--- config.mk ---
export PLATFORM = asap7
export DESIGN_NAME = ber_accumulator
export DESIGN_NICKNAME = d
export VERILOG_FILES = /design/src/rtl/ber_accumulator.sv
export SDC_FILE = /design/constraint.sdc
export NUM_CORES = 1
export LEC_CHECK = 0
export BUFFER_PORTS_ARGS = -buffer_cell BUFx3_ASAP7_75t_R
export CAP_MARGIN = 15
export CORE_ASPECT_RATIO = 1.25
export CORE_MARGIN = 1
export CORE_UTILIZATION = 50
export CORNER = WC
export DETAILED_ROUTE_END_ITERATION = 8
export GPL_TIMING_DRIVEN = 0
export MAX_ROUTING_LAYER = M5
export PLACE_DENSITY = 0.72
export REMOVE_ABC_BUFFERS = 1
export SYNTH_ARGS = -nofsm -noshare
export SYNTH_HDL_FRONTEND = slang
export SYNTH_SLANG_ARGS = --single-unit
--- constraint.sdc ---
# times in ps, capacitances in fF
create_clock -name clk -period 1140 [get_ports clk]
set_input_delay 228 -clock clk [delete_from_list [all_inputs] [get_ports clk]]
set_output_delay 228 -clock clk [all_outputs]
set_load 1 [all_outputs]
--- src/rtl/ber_accumulator.sv ---
// ber_accumulator
//   Accumulates the per-word mismatch counts from the bit comparator over a
//   measurement window. It keeps errored-bit, compared-bit and word totals,
//   and flags loss of pattern sync. The readout logic uses these counts to
//   form the BER ratio.
//
// Ports
//   clk, rst_n     : clock and asynchronous active-low reset
//   start          : begin a measurement (honoured in IDLE or DONE)
//   stop           : end the measurement early (honoured in RUN)
//   clear          : abort, zero everything, return to IDLE (highest priority)
//   word_valid     : per-word strobe qualifying err_in
//   err_in         : errored-bit count of the current word
//   window_words   : words per measurement, 0 = unlimited, sampled on start
//   busy           : high while measuring
//   done           : one-cycle pulse on entry to DONE
//   err_cnt        : accumulated errored bits (saturating)
//   bit_cnt        : accumulated compared bits (saturating)
//   word_cnt       : accumulated words (saturating)
//   err_sat        : sticky, some counter reached all-ones
//   in_range_err   : sticky, an err_in above WORD_W was received
//   sync_lost      : sticky, SYNC_LOSS_N consecutive bad words were seen
module ber_accumulator #(
    parameter int WORD_W      = 13,
    parameter int ERR_W       = 32,
    parameter int BIT_W       = 48,
    parameter int WCNT_W      = 32,
    parameter int SYNC_THRESH = 7,
    parameter int SYNC_LOSS_N = 4
) (
    input  logic              clk,
    input  logic              rst_n,
    input  logic              start,
    input  logic              stop,
    input  logic              clear,
    input  logic              word_valid,
    input  logic [WORD_W-1:0] err_in,
    input  logic [WCNT_W-1:0] window_words,
    output logic              busy,
    output logic              done,
    output logic [ERR_W-1:0]  err_cnt,
    output logic [BIT_W-1:0]  bit_cnt,
    output logic [WCNT_W-1:0] word_cnt,
    output logic              err_sat,
    output logic              in_range_err,
    output logic              sync_lost
);

    localparam int RUN_W  = $clog2(SYNC_LOSS_N + 1);
    // The error sum must be wide enough for both operands plus a carry, even
    // in narrow builds where ERR_W is smaller than WORD_W.
    localparam int ESUM_W = ((ERR_W > WORD_W) ? ERR_W : WORD_W) + 1;

    localparam logic [WORD_W-1:0] WORD_MAX = WORD_W'(WORD_W);
    localparam logic [WORD_W-1:0] THRESH   = WORD_W'(SYNC_THRESH);
    localparam logic [RUN_W-1:0]  RUN_MAX  = RUN_W'(SYNC_LOSS_N);
    localparam logic [ERR_W-1:0]  ERR_ONES = {ERR_W{1'b1}};
    localparam logic [BIT_W-1:0]  BIT_ONES = {BIT_W{1'b1}};
    localparam logic [WCNT_W-1:0] WRD_ONES = {WCNT_W{1'b1}};

    typedef enum logic [1:0] {S_IDLE, S_RUN, S_DONE} state_t;

    state_t            state_q, state_d;
    logic [ERR_W-1:0]  err_q, err_d;
    logic [BIT_W-1:0]  bit_q, bit_d;
    logic [WCNT_W-1:0] word_q, word_d;
    logic [WCNT_W-1:0] win_q, win_d;
    logic [RUN_W-1:0]  run_q, run_d;
    logic              err_sat_q, err_sat_d;
    logic              range_q, range_d;
    logic              sync_q, sync_d;
    logic              busy_q, busy_d;
    logic              done_q, done_d;

    // Clamp the incoming count; a value above WORD_W indicates an upstream fault.
    logic              over_range;
    logic [WORD_W-1:0] e_clamp;
    logic              bad_word;
    assign over_range = (err_in > WORD_MAX);
    assign e_clamp    = over_range ? WORD_MAX : err_in;
    assign bad_word   = (e_clamp >= THRESH);

    // Saturating next values. Each counter holds at all-ones.
    logic [ESUM_W-1:0] err_sum;
    logic [BIT_W:0]    bit_sum;
    logic [WCNT_W:0]   word_sum;
    logic [ERR_W-1:0]  err_next;
    logic [BIT_W-1:0]  bit_next;
    logic [WCNT_W-1:0] word_next;
    logic [RUN_W-1:0]  run_inc;

    assign err_sum   = ESUM_W'(err_q) + ESUM_W'(e_clamp);
    assign err_next  = (err_sum > ESUM_W'(ERR_ONES)) ? ERR_ONES : err_sum[ERR_W-1:0];
    assign bit_sum   = {1'b0, bit_q} + (BIT_W+1)'(WORD_W);
    assign bit_next  = bit_sum[BIT_W] ? BIT_ONES : bit_sum[BIT_W-1:0];
    assign word_sum  = {1'b0, word_q} + {{WCNT_W{1'b0}}, 1'b1};
    assign word_next = word_sum[WCNT_W] ? WRD_ONES : word_sum[WCNT_W-1:0];
    assign run_inc   = (run_q == RUN_MAX) ? run_q : run_q + 1'b1;

    // clear beats everything; start only acts outside RUN, so stop and start
    // never compete for the same state.
    logic do_clear, do_start;
    assign do_clear = clear;
    assign do_start = !clear && start && (state_q != S_RUN);

    always_comb begin
        state_d   = state_q;
        err_d     = err_q;
        bit_d     = bit_q;
        word_d    = word_q;
        win_d     = win_q;
        run_d     = run_q;
        err_sat_d = err_sat_q;
        range_d   = range_q;
        sync_d    = sync_q;

        if (state_q == S_RUN) begin
            if (word_valid) begin
                err_d  = err_next;
                bit_d  = bit_next;
                word_d = word_next;
                if (over_range) range_d = 1'b1;
                if ((err_next == ERR_ONES) || (bit_next == BIT_ONES) ||
                    (word_next == WRD_ONES)) err_sat_d = 1'b1;
                run_d = bad_word ? run_inc : '0;
                if (bad_word && (run_inc == RUN_MAX)) sync_d = 1'b1;
                // Window completes on the same edge that commits its last word.
                if ((win_q != '0) && (word_next == win_q)) state_d = S_DONE;
            end
            if (stop) state_d = S_DONE;
        end

        if (do_clear || do_start) begin
            err_d     = '0;
            bit_d     = '0;
            word_d    = '0;
            run_d     = '0;
            err_sat_d = 1'b0;
            range_d   = 1'b0;
            sync_d    = 1'b0;
            win_d     = do_clear ? '0 : window_words;
            state_d   = do_clear ? S_IDLE : S_RUN;
        end

        busy_d = (state_d == S_RUN);
        done_d = (state_d == S_DONE) && (state_q != S_DONE);
    end

    always_ff @(posedge clk or negedge rst_n) begin
        if (!rst_n) begin
            state_q   <= S_IDLE;
            err_q     <= '0;
            bit_q     <= '0;
            word_q    <= '0;
            win_q     <= '0;
            run_q     <= '0;
            err_sat_q <= 1'b0;
            range_q   <= 1'b0;
            sync_q    <= 1'b0;
            busy_q    <= 1'b0;
            done_q    <= 1'b0;
        end else begin
            state_q   <= state_d;
            err_q     <= err_d;
            bit_q     <= bit_d;
            word_q    <= word_d;
            win_q     <= win_d;
            run_q     <= run_d;
            err_sat_q <= err_sat_d;
            range_q   <= range_d;
            sync_q    <= sync_d;
            busy_q    <= busy_d;
            done_q    <= done_d;
        end
    end

    assign busy         = busy_q;
    assign done         = done_q;
    assign err_cnt      = err_q;
    assign bit_cnt      = bit_q;
    assign word_cnt     = word_q;
    assign err_sat      = err_sat_q;
    assign in_range_err = range_q;
    assign sync_lost    = sync_q;

endmodule

# Yosys cells after proc, flatten, opt, wreduce, memory -nomap -nowiden
# Index checks and enable logic that the tools add are counted.
# totals
ff_bits	154
inputBits	51
output_inout_bits	117
wordCells	85
# classes
addsub	4
order_cmp	3
n_eq_ne	11
muxes	37
reduce_logical	19
# ops
operator	count
two-way mux 32 bit	9
two-way mux 48 bit	4
== test 32 bit (second input constant)	2
adder 48 x 4 -> 49 bit (second input constant)	1
== test 48 bit (second input constant)	1
adder 32 x 1 -> 33 bit (second input constant)	1
adder 32 x 13 -> 33 bit	1
> comparator 33 x 32 -> 1 bit (second input constant)	1
== test 32 bit	1
nonzero test 32 bit	1
two-way mux 3 bit	5
greater-or-equal comparator 13 x 3 -> 1 bit (second input constant)	1
> comparator 13 x 4 -> 1 bit (second input constant)	1
two-way mux 1 bit	13
two-way mux 13 bit	1
two-way mux 2 bit	5
nonzero test 2 bit	5
AND reduction 3 bit	3
== test 3 bit (second input constant)	2
logical AND 1 bit	5
== test 2 x 1 -> 1 bit (second input constant)	2
adder 3 x 1 -> 3 bit (second input constant)	1
logical OR 1 bit	3
== test 2 bit (second input constant)	1
4 further kinds	4

# Logic depth before layout (Yosys ltp)
# Gate-level depths: netlist of run 1.
# depth
word_depth	12
ltp_mapped	17
depth_no_buf	15

# Worst setup path after synthesis of run 1
# No wires, ideal clock.
# synth_path
kind	input port to flip-flop
from	in err_in[4]
to	reg err_sat_q (netlist: err_sat)
setup_ps	33.6
t_arrival_ps	1011.7
setup_slack_ps	94.7
path_stages	16
n_path_buf	2
cell_sequence	OR5x1 > BUFx2 > OR3x1 > AND2x2 > FAx1 > INVx1 > MAJx2 > OA31x2 > OA211x2 > BUFx3 > AND3x1 > OR5x1 > OA211x2 > AND5x1 > AOI221x1 > OR2x2
# synth_via
elab_chain_cells	10
# synth_lines
item	line_no	rtl
start, declared	37	input logic [WORD_W-1:0] err_in,
> comparator 13 x 4 -> 1 bit	79	assign over_range = (err_in > WORD_MAX);
two-way mux 13 bit (*)	80	assign e_clamp = over_range ? WORD_MAX : err_in;
adder 32 x 13 -> 33 bit (*)	92	assign err_sum = ESUM_W'(err_q) + ESUM_W'(e_clamp);
> comparator 33 x 32 -> 1 bit	93	assign err_next = (err_sum > ESUM_W'(ERR_ONES)) ? ERR_ONES : err_sum[ERR_W-1:0];
two-way mux 32 bit (*)	93	
== test 32 bit (*)	123	if ((err_next == ERR_ONES) || (bit_next == BIT_ONES) ||
logical OR 1 bit (*) (2 in a row)	123	
nonzero test 2 bit (no source line) (*)	-	
AND reduction 3 bit (no source line) (*)	-	
end signal, assigned	169	err_sat_q <= err_sat_d;
end, declared	69	logic err_sat_q, err_sat_d;
# Every way passes the cells marked *; elsewhere a longest branch is shown, timed or not.
# A chain may end at the register's enable or synchronous reset.

# Worst setup path in the final report of run 1
# Ends and elaborated chain as after synthesis.

==> summary.md, run 1 <==
| Metric | Value |
|---|---|
| Status | `completed` |
| Final core utilization | `0.581` |
| Yosys cell types | `39` |
| Routed vias | `13947` |
| Core Region | `around 340 µm²` |
| Initial drt markers | `374` |
| CTS H-tree depth | `4` |
| WHS | `slightly above 90 ps` |
| Unrepaired setup endpoints after global routing | `false` |
| Placement Cell Area | `193 µm²` |
| GRT overflow | `0` |
| Startpoint types | `primary input` |
| Setup Buffers After CTS | `0` |
| CP endpoint kind | `register` |
| Reg area | `between 50 and 60 µm²` |
| Row count | `76` |
| Die Area | `426 µm²` |
| Max-slew headroom | `0.0466` |
| PwrDens | `1260 mW/mm²` |
| Post-route clock period utilization | `0.976` |
| Placed insts | `between 1500 and 2000` |
| Multi-input logic area | `roughly 95 µm²` |
| Initial Util | `0.509` |
| Cts hold-fix bufs | `0` |
| CP required | `roughly 1200 ps` |
| Mapped Area | `~170 µm²` |
| Layout Cells excl Fill | `roughly 1700` |
| Number of global-route vias before repair | `12702` |
| Root Driver | `BUFx4` |
| Post-DR wirelength/cell | `2.60 µm` |
| CTS sink count | `around 150` |
| Data arrival, critical path | `1201 ps` |
| First-pass GRT wire length | `about 6800 µm` |
| Worst skew pair latency | `about 130 ps` |
| I/O pin cnt | `168` |
| Pleak | `between 2000 and 2500 nW` |
| Via/cell ratio | `just over 8` |
| Filler cells | `roughly 1900` |
| Fin Setup TNS | `0 ps` |
| CP max FO | `25` |
| Synthesized instance count | `1356` |
| Die Wd | `around 19 µm` |
| Synth Warn # | `1` |
| Nets | `1600` |
| Hold Vio Cnt, Final | `0` |
| Maximum VDD drop | `between 0.8 and 0.9 mV` |
| Clk buf depth | `2` |
| Largest net degree at the start of global routing | `68` |
| Clock buffer count from CTS | `17` |
| Pre-antenna DRT Iters | `4` |
| Clock transition at the registers of the reported paths | `about 24 ps` |
| DRC | `0` |
| Area delta synth->final | `14.1%` |
| Avg Synthesized Cell Area | `0.128 µm²` |
| Worst slew pin tran | `a little over 300 ps` |
| Overall Global Routing Usage | `0.162` |
| F_max | `~0.90 GHz` |
| Share of cells above drive strength 1 | `0.308` |
| CTS tree | `done` |
| Final instance area | `198 µm²` |
| Slew Limit Fails | `0` |
| # setup viols final | `0` |
| Critical path type | `in2reg` |
| Worst Skew | `8.70 ps` |
| Synth area leaders | `DFFASRHQNx1 34%, BUFx2 7.2%, AO21x1 6.5%, AO32x1 4.8%, XNOR2x2 4.7%` |
| HP Class | `reg2reg` |
| Fin worst setup slack | `27.5 ps` |
| Synth area leader | `DFFASRHQNx1` |
| Max Cap Viol | `0` |
| Die Ht | `approximately 23 µm` |
| Post-cts resize count | `0` |
| Ys flop type | `DFFASRHQNx1` |
| Top cell type's share of synthesized area | `0.336` |
| GPL Wtd Cong | `between 0.6 and 0.7` |
| Post-DP HPWL | `roughly 3400 µm` |
| Post-synth ARST share | `1.00` |
| Final Power | `between 0.2 and 0.25 mW` |
| WL final | `between 4000 and 5000 µm` |
| IO buf count | `between 150 and 200` |
| Pre-CTS setup slack | `-77.1 ps` |
| Shortest period the worst path allows | `~1100 ps` |
| Seq cells post-synth | `about 150` |
| Sequential area share after synthesis | `0.336` |
| DRT antenna net count | `0` |
| # diodes | `0` |
## cell families (layout without fill, tap and decap cells)
kind of cell,count (synthesis),after routing,share of synthesized area
compound gates,430,430,0.278
simple gates,374,374,0.212
buf+inv,335,387,0.116
flops,154,154,0.336
xor+xnor,59,59,0.0547
fa+ha+maj,3,3,0.00269
other cells,1,154,0.000252
## report_power, final
part	internal (mW)	leakage (nW)	total [mW]	switching (mW)
combinational	0.0212	2090	0.0475	0.0242
sequential	0.0761	287	0.0802	0.00383
clock	0.0710	109	0.122	0.0510
total	0.168	2490	0.250	0.0791
## layout make-up
type / instances / area share
clock inverter: 6 / 0.00287
tie: 154 / 0.0340
tap: 152 / 0.0224
multi-input combinational: 866 / 0.480
clock buffer: 26 / 0.0246
inverter: 155 / 0.0343
timing repair buffer: 200 / 0.107
sequential: 154 / 0.294
## critical path, stage by stage
cell	delay (ps)
BUFx3	24
OR5x1	132
OR3x1	85
AND2x2	44
FAx1	70
INVx1	41
MAJx2	51
OA31x2	54
OA211x2	72
AND3x1	125
OR5x1	98
OA211x2	62
AND5x1	44
AOI221x1	23
OR2x2	36
## cell usage in the layout (no fill, tap or decap), types with 20 or more instances in the layout
| cell type | count |
|---|---|
| OR3x1 | 52 |
| BUFx10 | 23 |
| NOR3x1 | 23 |
| NOR2x1 | 45 |
| OA21x2 | 67 |
| AOI21x1 | 20 |
| OAI21x1 | 44 |
| TIEHIx1 | 154 |
| AND2x2 | 24 |
| NAND2x1 | 63 |
| AND3x1 | 24 |
| DFFASRHQNx1 | 154 |
| OR2x2 | 29 |
| OA211x2 | 51 |
| BUFx3 | 166 |
| BUFx6f | 20 |
| XNOR2x2 | 51 |
| OR4x1 | 54 |
| INVx1 | 154 |
| AO32x1 | 72 |
| AO21x1 | 128 |
| OR5x1 | 24 |
## layer usage
layer / global-route usage / vias up / wire length (µm)
M5: 0.0297 / 0 / 117
M7: - / - / 0
M4: 0.0274 / 124 / 442
M2: 0.271 / 7830 / 1500
M1: - / 5013 / -
M6: - / 0 / 0
M3: 0.273 / 980 / 2390
## path summary, 6_finish.rpt
check | to | slack, ps | from | depth (start not counted)
worst max-delay path | err_sat | 27 | err_in[4] | 15
worst min-delay path | err_cnt[0] | 92 | err_cnt[0] | 1
worst max register to register | err_sat | 96 | word_cnt[0] | 10
worst min register to register | err_cnt[0] | 92 | err_cnt[0] | 1
max in group asynchronous | err_cnt[4] | 904 | rst_n | 2
min in group asynchronous | win_q[6] | 102 | rst_n | 1
## registers in the layout (all words and copies together), names as in the netlist
name	count
state_q	2
run_q	3
busy	1
sync_lost	1
bit_cnt	48
done	1
err_sat	1
err_cnt	32
word_cnt	32
in_range_err	1
win_q	32
## synth_stat cells, types with 5 or more instances
cell,n
AO21x1,129
OAI21x1,44
NOR2x1,45
AOI21x1,20
AND4x1,16
OR2x2,29
AND5x1,16
AO32x1,72
AND2x2,24
DFFASRHQNx1,154
OA21x2,67
NAND2x1,63
OA31x2,8
OR5x1,24
AO31x2,6
AND3x1,24
OAI22x1,17
XOR2x2,5
OA211x2,51
INVx1,155
OR4x1,54
OR3x1,52
XNOR2x2,51
BUFx3,6
NOR3x1,23
BUFx2,172
Power figures use the tool's default switching activity.
==> inputs of run 2 (changes only) <==
--- a/config.mk
+++ b/config.mk
@@ -5,16 +5,15 @@
 export SDC_FILE = /design/constraint.sdc
 export NUM_CORES = 1
 export LEC_CHECK = 0
-export BUFFER_PORTS_ARGS = -buffer_cell BUFx3_ASAP7_75t_R
+export BUFFER_PORTS_ARGS = -buffer_cell BUFx2_ASAP7_75t_R
 export CAP_MARGIN = 15
 export CORE_ASPECT_RATIO = 1.25
 export CORE_MARGIN = 1
-export CORE_UTILIZATION = 50
+export CORE_UTILIZATION = 30
 export CORNER = WC
 export DETAILED_ROUTE_END_ITERATION = 8
 export GPL_TIMING_DRIVEN = 0
 export MAX_ROUTING_LAYER = M5
-export PLACE_DENSITY = 0.72
 export REMOVE_ABC_BUFFERS = 1
 export SYNTH_ARGS = -nofsm -noshare
 export SYNTH_HDL_FRONTEND = slang
==> run 2 against run 1 <==
  * Die area rose by 59%
  * Hold slack worse by 6.6 ps
  * Critical endpoint unchanged
  * Clock-buffer cell count is 2 lower
  * Clock power up 25%
  * Largest power group unchanged
  * First-iteration DRC count rose by 5.3%
  * Wire length up 11%
==> summary.md, run 2 (synthesis gave the netlist of run 1 again) <==
| Metric | Value |
|---|---|
| Worst Skew | `approximately 10 ps` |
| CTS H-tree depth | `4` |
| WHS | `85.5 ps` |
| Area delta synth->final | `14.9%` |
| Worst slew pin tran | `between 200 and 300 ps` |
| Startpoint types | `primary input` |
| CP delay by family, top | `simple AND/OR/NAND/NOR gates` |
| Filler cells | `between 2000 and 3000` |
| Clock buffer count from CTS | `17` |
| Max Cap Viol | `0` |
| IO buf count | `~170` |
| CTS tree | `done` |
| Share of cells above drive strength 1 | `0.310` |
| Via/cell ratio | `7.92` |
| Die Area | `between 600 and 700 µm²` |
| Hold Vio Cnt, Final | `0` |
| Layout Cells excl Fill | `1762` |
| Clock transition at the registers of the reported paths | `approximately 20 ps` |
| CP max stage cell | `OR5x1` |
| CP required | `between 1000 and 1500 ps` |
| Number of global-route vias before repair | `12377` |
| Worst path cell trace | `BUFx2, OR5x1, OR3x1, INVx1, FAx1, INVx1, MAJx2, OA31x2, OAI21x1, OR5x1, NAND2x1, AND5x1, AND5x1, AO32x1, OR2x2` |
| Max incr delay on CP | `between 150 and 200 ps` |
| Overall Global Routing Usage | `0.113` |
| # setup viols final | `0` |
| Hold path start | `in_range_err` |
| CTS sink count | `about 150` |
| Pre-CTS setup slack | `-90.4 ps` |
| Root Driver | `BUFx8` |
| Max-slew headroom | `0.0860` |
| Pleak | `~2400 nW` |
| Placement Cell Area | `a little under 200 µm²` |
| Post-DP HPWL | `3780 µm` |
| Worst setup startpoint | `err_in[4]` |
| WL final | `about 5000 µm` |
| Buf/Inv on CP | `3` |
| Row count | `99` |
| Critical path type | `in2reg` |
| F_max | `0.929 GHz` |
| GPL Wtd Cong | `between 0.6 and 0.7` |
| I/O pin cnt | `approximately 170` |
| Routed vias | `roughly 14000` |
| Maximum VDD drop | `roughly 0.84 mV` |
| Final instance area | `around 200 µm²` |
| Post-route clock period utilization | `0.944` |
| Status | `completed` |
| Commonest non-fill, non-tap cell in the layout | `BUFx2` |
| Data arrival, critical path | `between 1000 and 1500 ps` |
| Placed insts | `roughly 1700` |
| Largest register FFs | `48` |
| Core Region | `approximately 570 µm²` |
| Fin worst setup slack | `between 60 and 70 ps` |
| # diodes | `0` |
| Final core utilization | `0.348` |
| DRC | `0` |
| Clk buf depth | `2` |
| Largest net degree at the start of global routing | `64` |
| Unrepaired setup endpoints after global routing | `false` |
| DRT antenna net count | `0` |
| Pre-antenna DRT Iters | `5` |
| GRT overflow | `0` |
| Commonest non-fill, non-tap cells in the layout | `169 x BUFx2, 154 x INVx1, 154 x DFFASRHQNx1, 154 x TIEHIx1, 128 x AO21x1` |
| CP endpoint kind | `register` |
| Shortest period the worst path allows | `roughly 1100 ps` |
| Post-DR wirelength/cell | `~2.8 µm` |
| HP Class | `reg2reg` |
| Reg2reg start | `word_cnt[0]` |
| First-pass GRT wire length | `approximately 7300 µm` |
| Worst skew pair latency | `121 ps` |
| PwrDens | `1410 mW/mm²` |
| CP max FO | `13` |
| Die Wd | `23.5 µm` |
| Setup Buffers After CTS | `0` |
| Slew Limit Fails | `0` |
| Nets | `1604` |
| Initial Util | `0.302` |
| Initial drt markers | `~390` |
| Die Ht | `a little under 30 µm` |
[run 2: cell count changes in the layout (fill, tap and decap cells not counted), moves of 3 or more]
cell     change
BUFx10      -17
BUFx12f      +3
BUFx16f     +14
BUFx2      +167
BUFx3      -166
[run 2: per-stage QoR]
stage	power (mW)	setup TNS, ps
after global routing	0.290	0
after detailed placement	0.129	-90.4
after CTS	0.283	0
final	0.281	0
after global placement	0.125	-17303
after floorplan	0.112	0
[run 2: final cells by class]
class                           count  area, µm²  share of cell area
Sequential cell                   154       58.4               0.292
Inverter                          155       6.81              0.0341
Tap cell                          198       5.77              0.0289
Clock inverter                      7      0.860             0.00431
Clock buffer                       24       6.34              0.0318
Multi-Input combinational cell    866       95.2               0.477
Tie cell                          154       6.74              0.0337
Timing Repair Buffer              204       19.5              0.0979
[run 2: what timing repair did]
| item | CTS | global route |
|---|---|---|
| setup endpoints to repair | 0 | 1 |
| gates resized for setup | 0 | 1 |
| hold buffers | 0 | 0 |
[run 2: power by group]
part / internal [mW] / total (mW) / switching (mW)
Sequential: 0.0763 / 0.0804 / 0.00381
Clock: 0.0947 / 0.153 / 0.0586
Combinational: 0.0206 / 0.0470 / 0.0245
[run 2: worst paths after layout]
check / endpoint / slack [ps] / depth (start not counted)
worst max register to register: err_sat / 109 / 10
min in group asynchronous: err_cnt[16] / 116 / 1
worst min register to register: in_range_err / 85 / 1
worst max-delay path: err_sat / 64 / 15
worst min-delay path: in_range_err / 85 / 1
max in group asynchronous: bit_cnt[3] / 882 / 2
[run 2: layer usage]
layer | routed length (µm) | up-vias | track usage
M5 | 129 | 0 | 0.0207
M7 | 0 | - | -
M3 | 2530 | 897 | 0.182
M1 | - | 5022 | -
M4 | 484 | 108 | 0.0263
M6 | 0 | 0 | -
M2 | 1780 | 7934 | 0.193
[run 2: worst reg2reg max path, stage by stage, from the launching register on]
cell and delay, ps:
DFFASRHQNx1 137, OR5x1 115, OR4x1 135, OR4x1 135, OR3x1 155, NAND2x1 71, AND5x1 70, AND4x1 59
AO221x1 52, AO32x1 40, OR2x2 28
==> inputs of run 3 (changes only) <==
--- a/config.mk
+++ b/config.mk
@@ -7,6 +7,8 @@
 export LEC_CHECK = 0
 export BUFFER_PORTS_ARGS = -buffer_cell BUFx2_ASAP7_75t_R
 export CAP_MARGIN = 15
+export CELL_PAD_IN_SITES_DETAIL_PLACEMENT = 2
+export CELL_PAD_IN_SITES_GLOBAL_PLACEMENT = 2
 export CORE_ASPECT_RATIO = 1.25
 export CORE_MARGIN = 1
 export CORE_UTILIZATION = 30
@@ -14,6 +16,7 @@
 export DETAILED_ROUTE_END_ITERATION = 8
 export GPL_TIMING_DRIVEN = 0
 export MAX_ROUTING_LAYER = M5
+export PLACE_DENSITY_LB_ADDON = 0.1
 export REMOVE_ABC_BUFFERS = 1
 export SYNTH_ARGS = -nofsm -noshare
 export SYNTH_HDL_FRONTEND = slang
==> run 3 against run 2 <==
  * Flip-flop and latch count unchanged
  * Register-to-register slack worse by 32 ps
  * Die area stayed put
  * Combinational power rose by 1%
  * Via count fell by 0.93%
  * Critical path type unchanged
  * Highest routed layer unchanged
  * Clock skew is 0.51 ps higher
==> summary.md, run 3 (synthesis gave the netlist of run 1 again) <==
| Metric | Value |
|---|---|
| Status | `completed` |
| Layout Cells excl Fill | `approximately 1800` |
| Initial drt markers | `about 260` |
| DRT antenna net count | `0` |
| Buf/Inv on CP | `3` |
| Cts hold-fix bufs | `0` |
| F_max | `around 0.92 GHz` |
| Final core utilization | `0.347` |
| Fin worst setup slack | `54.2 ps` |
| GPL Wtd Cong | `0.622` |
| Shortest period the worst path allows | `1086 ps` |
| Via/cell ratio | `a little under 8` |
| Filler cells | `3337` |
| Max incr delay on CP | `about 160 ps` |
| Nets | `1607` |
| Commonest non-fill, non-tap cells in the layout | `168 x BUFx2, 154 x INVx1, 154 x DFFASRHQNx1, 154 x TIEHIx1, 128 x AO21x1` |
| Area delta synth->final | `14.9%` |
| Maximum VDD drop | `0.900 mV` |
| HP Class | `reg2reg` |
| Final Power | `between 0.2 and 0.3 mW` |
| CTS tree | `done` |
| I/O pin cnt | `between 150 and 200` |
| CP delay by family, top | `simple AND/OR/NAND/NOR gates` |
| Routed vias | `between 10000 and 15000` |
| Die Area | `~700 µm²` |
| CP endpoint kind | `register` |
| Reg2Reg Depth | `10` |
| Startpoint types | `primary input` |
| Share of cells above drive strength 1 | `0.311` |
| Post-route M2 wirelength | `between 2000 and 2500 µm` |
| Worst path cell trace | `BUFx2, OR5x1, OR3x1, INVx1, FAx1, INVx1, MAJx2, OA31x2, OAI21x1, OR5x1, NAND2x1, AND5x1, AND5x1, AO32x1, OR2x2` |
| Die Ht | `roughly 29 µm` |
| # setup viols final | `0` |
| Hold path cells | `1` |
| Max Cap Viol | `0` |
| GRT overflow | `0` |
| Post-DR wirelength/cell | `3.15 µm` |
| Reg area | `about 58 µm²` |
| First-pass GRT wire length | `around 8200 µm` |
| Largest net degree at the start of global routing | `between 50 and 60` |
| Critical path type | `in2reg` |
| CTS H-tree depth | `4` |
| Die Wd | `between 20 and 25 µm` |
| Post-DP HPWL | `between 4000 and 5000 µm` |
| Setup Buffers After CTS | `0` |
| Reg2reg start | `word_cnt[0]` |
| WHS | `about 86 ps` |
| Fin Setup TNS | `0 ps` |
| Commonest non-fill, non-tap cell in the layout | `BUFx2` |
| Max-slew headroom | `0.0738` |
| Clock transition at the registers of the reported paths | `a little under 20 ps` |
| Post-cts resize count | `0` |
| Multi-input logic area | `95.2 µm²` |
| WL final | `5570 µm` |
| PwrDens | `1400 mW/mm²` |
| Final instance area | `about 200 µm²` |
| Initial Util | `0.302` |
| Overall Global Routing Usage | `0.129` |
| Hold Vio Cnt, Final | `0` |
| CP max FO | `13` |
| Clock buffer count from CTS | `17` |
| Pre-antenna DRT Iters | `4` |
| Root Driver | `BUFx8` |
| Worst R2R End | `err_sat` |
| Number of global-route vias before repair | `13239` |
| IO buf count | `around 170` |
| CP required | `about 1200 ps` |
| Wire length on M3 | `around 3000 µm` |
| Largest register FFs | `between 40 and 50` |
| Placed insts | `around 1700` |
| Pre-CTS setup slack | `-58.9 ps` |
| Data arrival, critical path | `~1200 ps` |
| Worst Skew | `about 11 ps` |
| Row count | `slightly below 100` |
| Placement Cell Area | `a little under 200 µm²` |
| Worst skew pair latency | `between 100 and 150 ps` |
| Post-route clock period utilization | `0.952` |
| Clk buf depth | `2` |
| M4 wire len | `~260 µm` |
| # diodes | `0` |
| R2r setup slk | `77 ps` |
| Pleak | `between 2000 and 2500 nW` |
| Hold path start | `in_range_err` |
| Slew Limit Fails | `0` |
| Unrepaired setup endpoints after global routing | `false` |
| Core Region | `between 500 and 600 µm²` |
| Worst slew pin tran | `296 ps` |
| CP max stage cell | `OR5x1` |
| Worst Hold Endpoint | `in_range_err` |
| CTS sink count | `154` |
| DRC | `0` |
[run 3: changes by cell type in the layout (fill, tap and decap cells not counted)]
cell / previous run / this run
BUFx10: 6 / 3
BUFx12: 4 / 2
BUFx12f: 7 / 5
BUFx16f: 16 / 18
CKINVDCx5p33: 1 / 0
INVx3: 2 / 4
AND3x2: 1 / 0
AND3x1: 23 / 24
INVx5: 0 / 1
BUFx2: 169 / 168
BUFx6f: 22 / 28
BUFx8: 2 / 3
[run 3: metal layers]
layer | share of wire | global-route usage | vias to the layer above
M2 | 0.39 | 0.215 | 8172
M7 | 0 | - | -
M3 | 0.53 | 0.219 | 522
M1 | - | - | 5026
M4 | 0.047 | 0.0217 | 111
M5 | 0.026 | 0.0224 | 0
M6 | 0 | - | 0
[run 3: final cells by class]
cell class | count | share of cell area
timing repair buffer | 207 | 0.0995
clock inverter | 9 | 0.00387
multi-input combinational | 866 | 0.477
clock buffer | 22 | 0.0302
inverter | 155 | 0.0342
tap | 198 | 0.0289
sequential | 154 | 0.293
tie | 154 | 0.0338
[run 3: worst max path at each step]
stage                   start          end  slack (ps)  depth (start not counted)
finish              err_in[4]      err_sat          54                         15
global route        err_in[4]      err_sat          28                         15
CTS                 err_in[4]      err_sat          54                         15
detailed placement  err_in[4]      err_sat         -59                         15
global placement        clear  bit_cnt[46]        -336                          6
floorplan           err_in[4]      err_sat          30                         14
[run 3: power breakdown]
part | leakage (nW) | switching, mW | internal (mW)
Clock | 143 | 0.0600 | 0.0911
Sequential | 287 | 0.00384 | 0.0763
Combinational | 1980 | 0.0251 | 0.0205
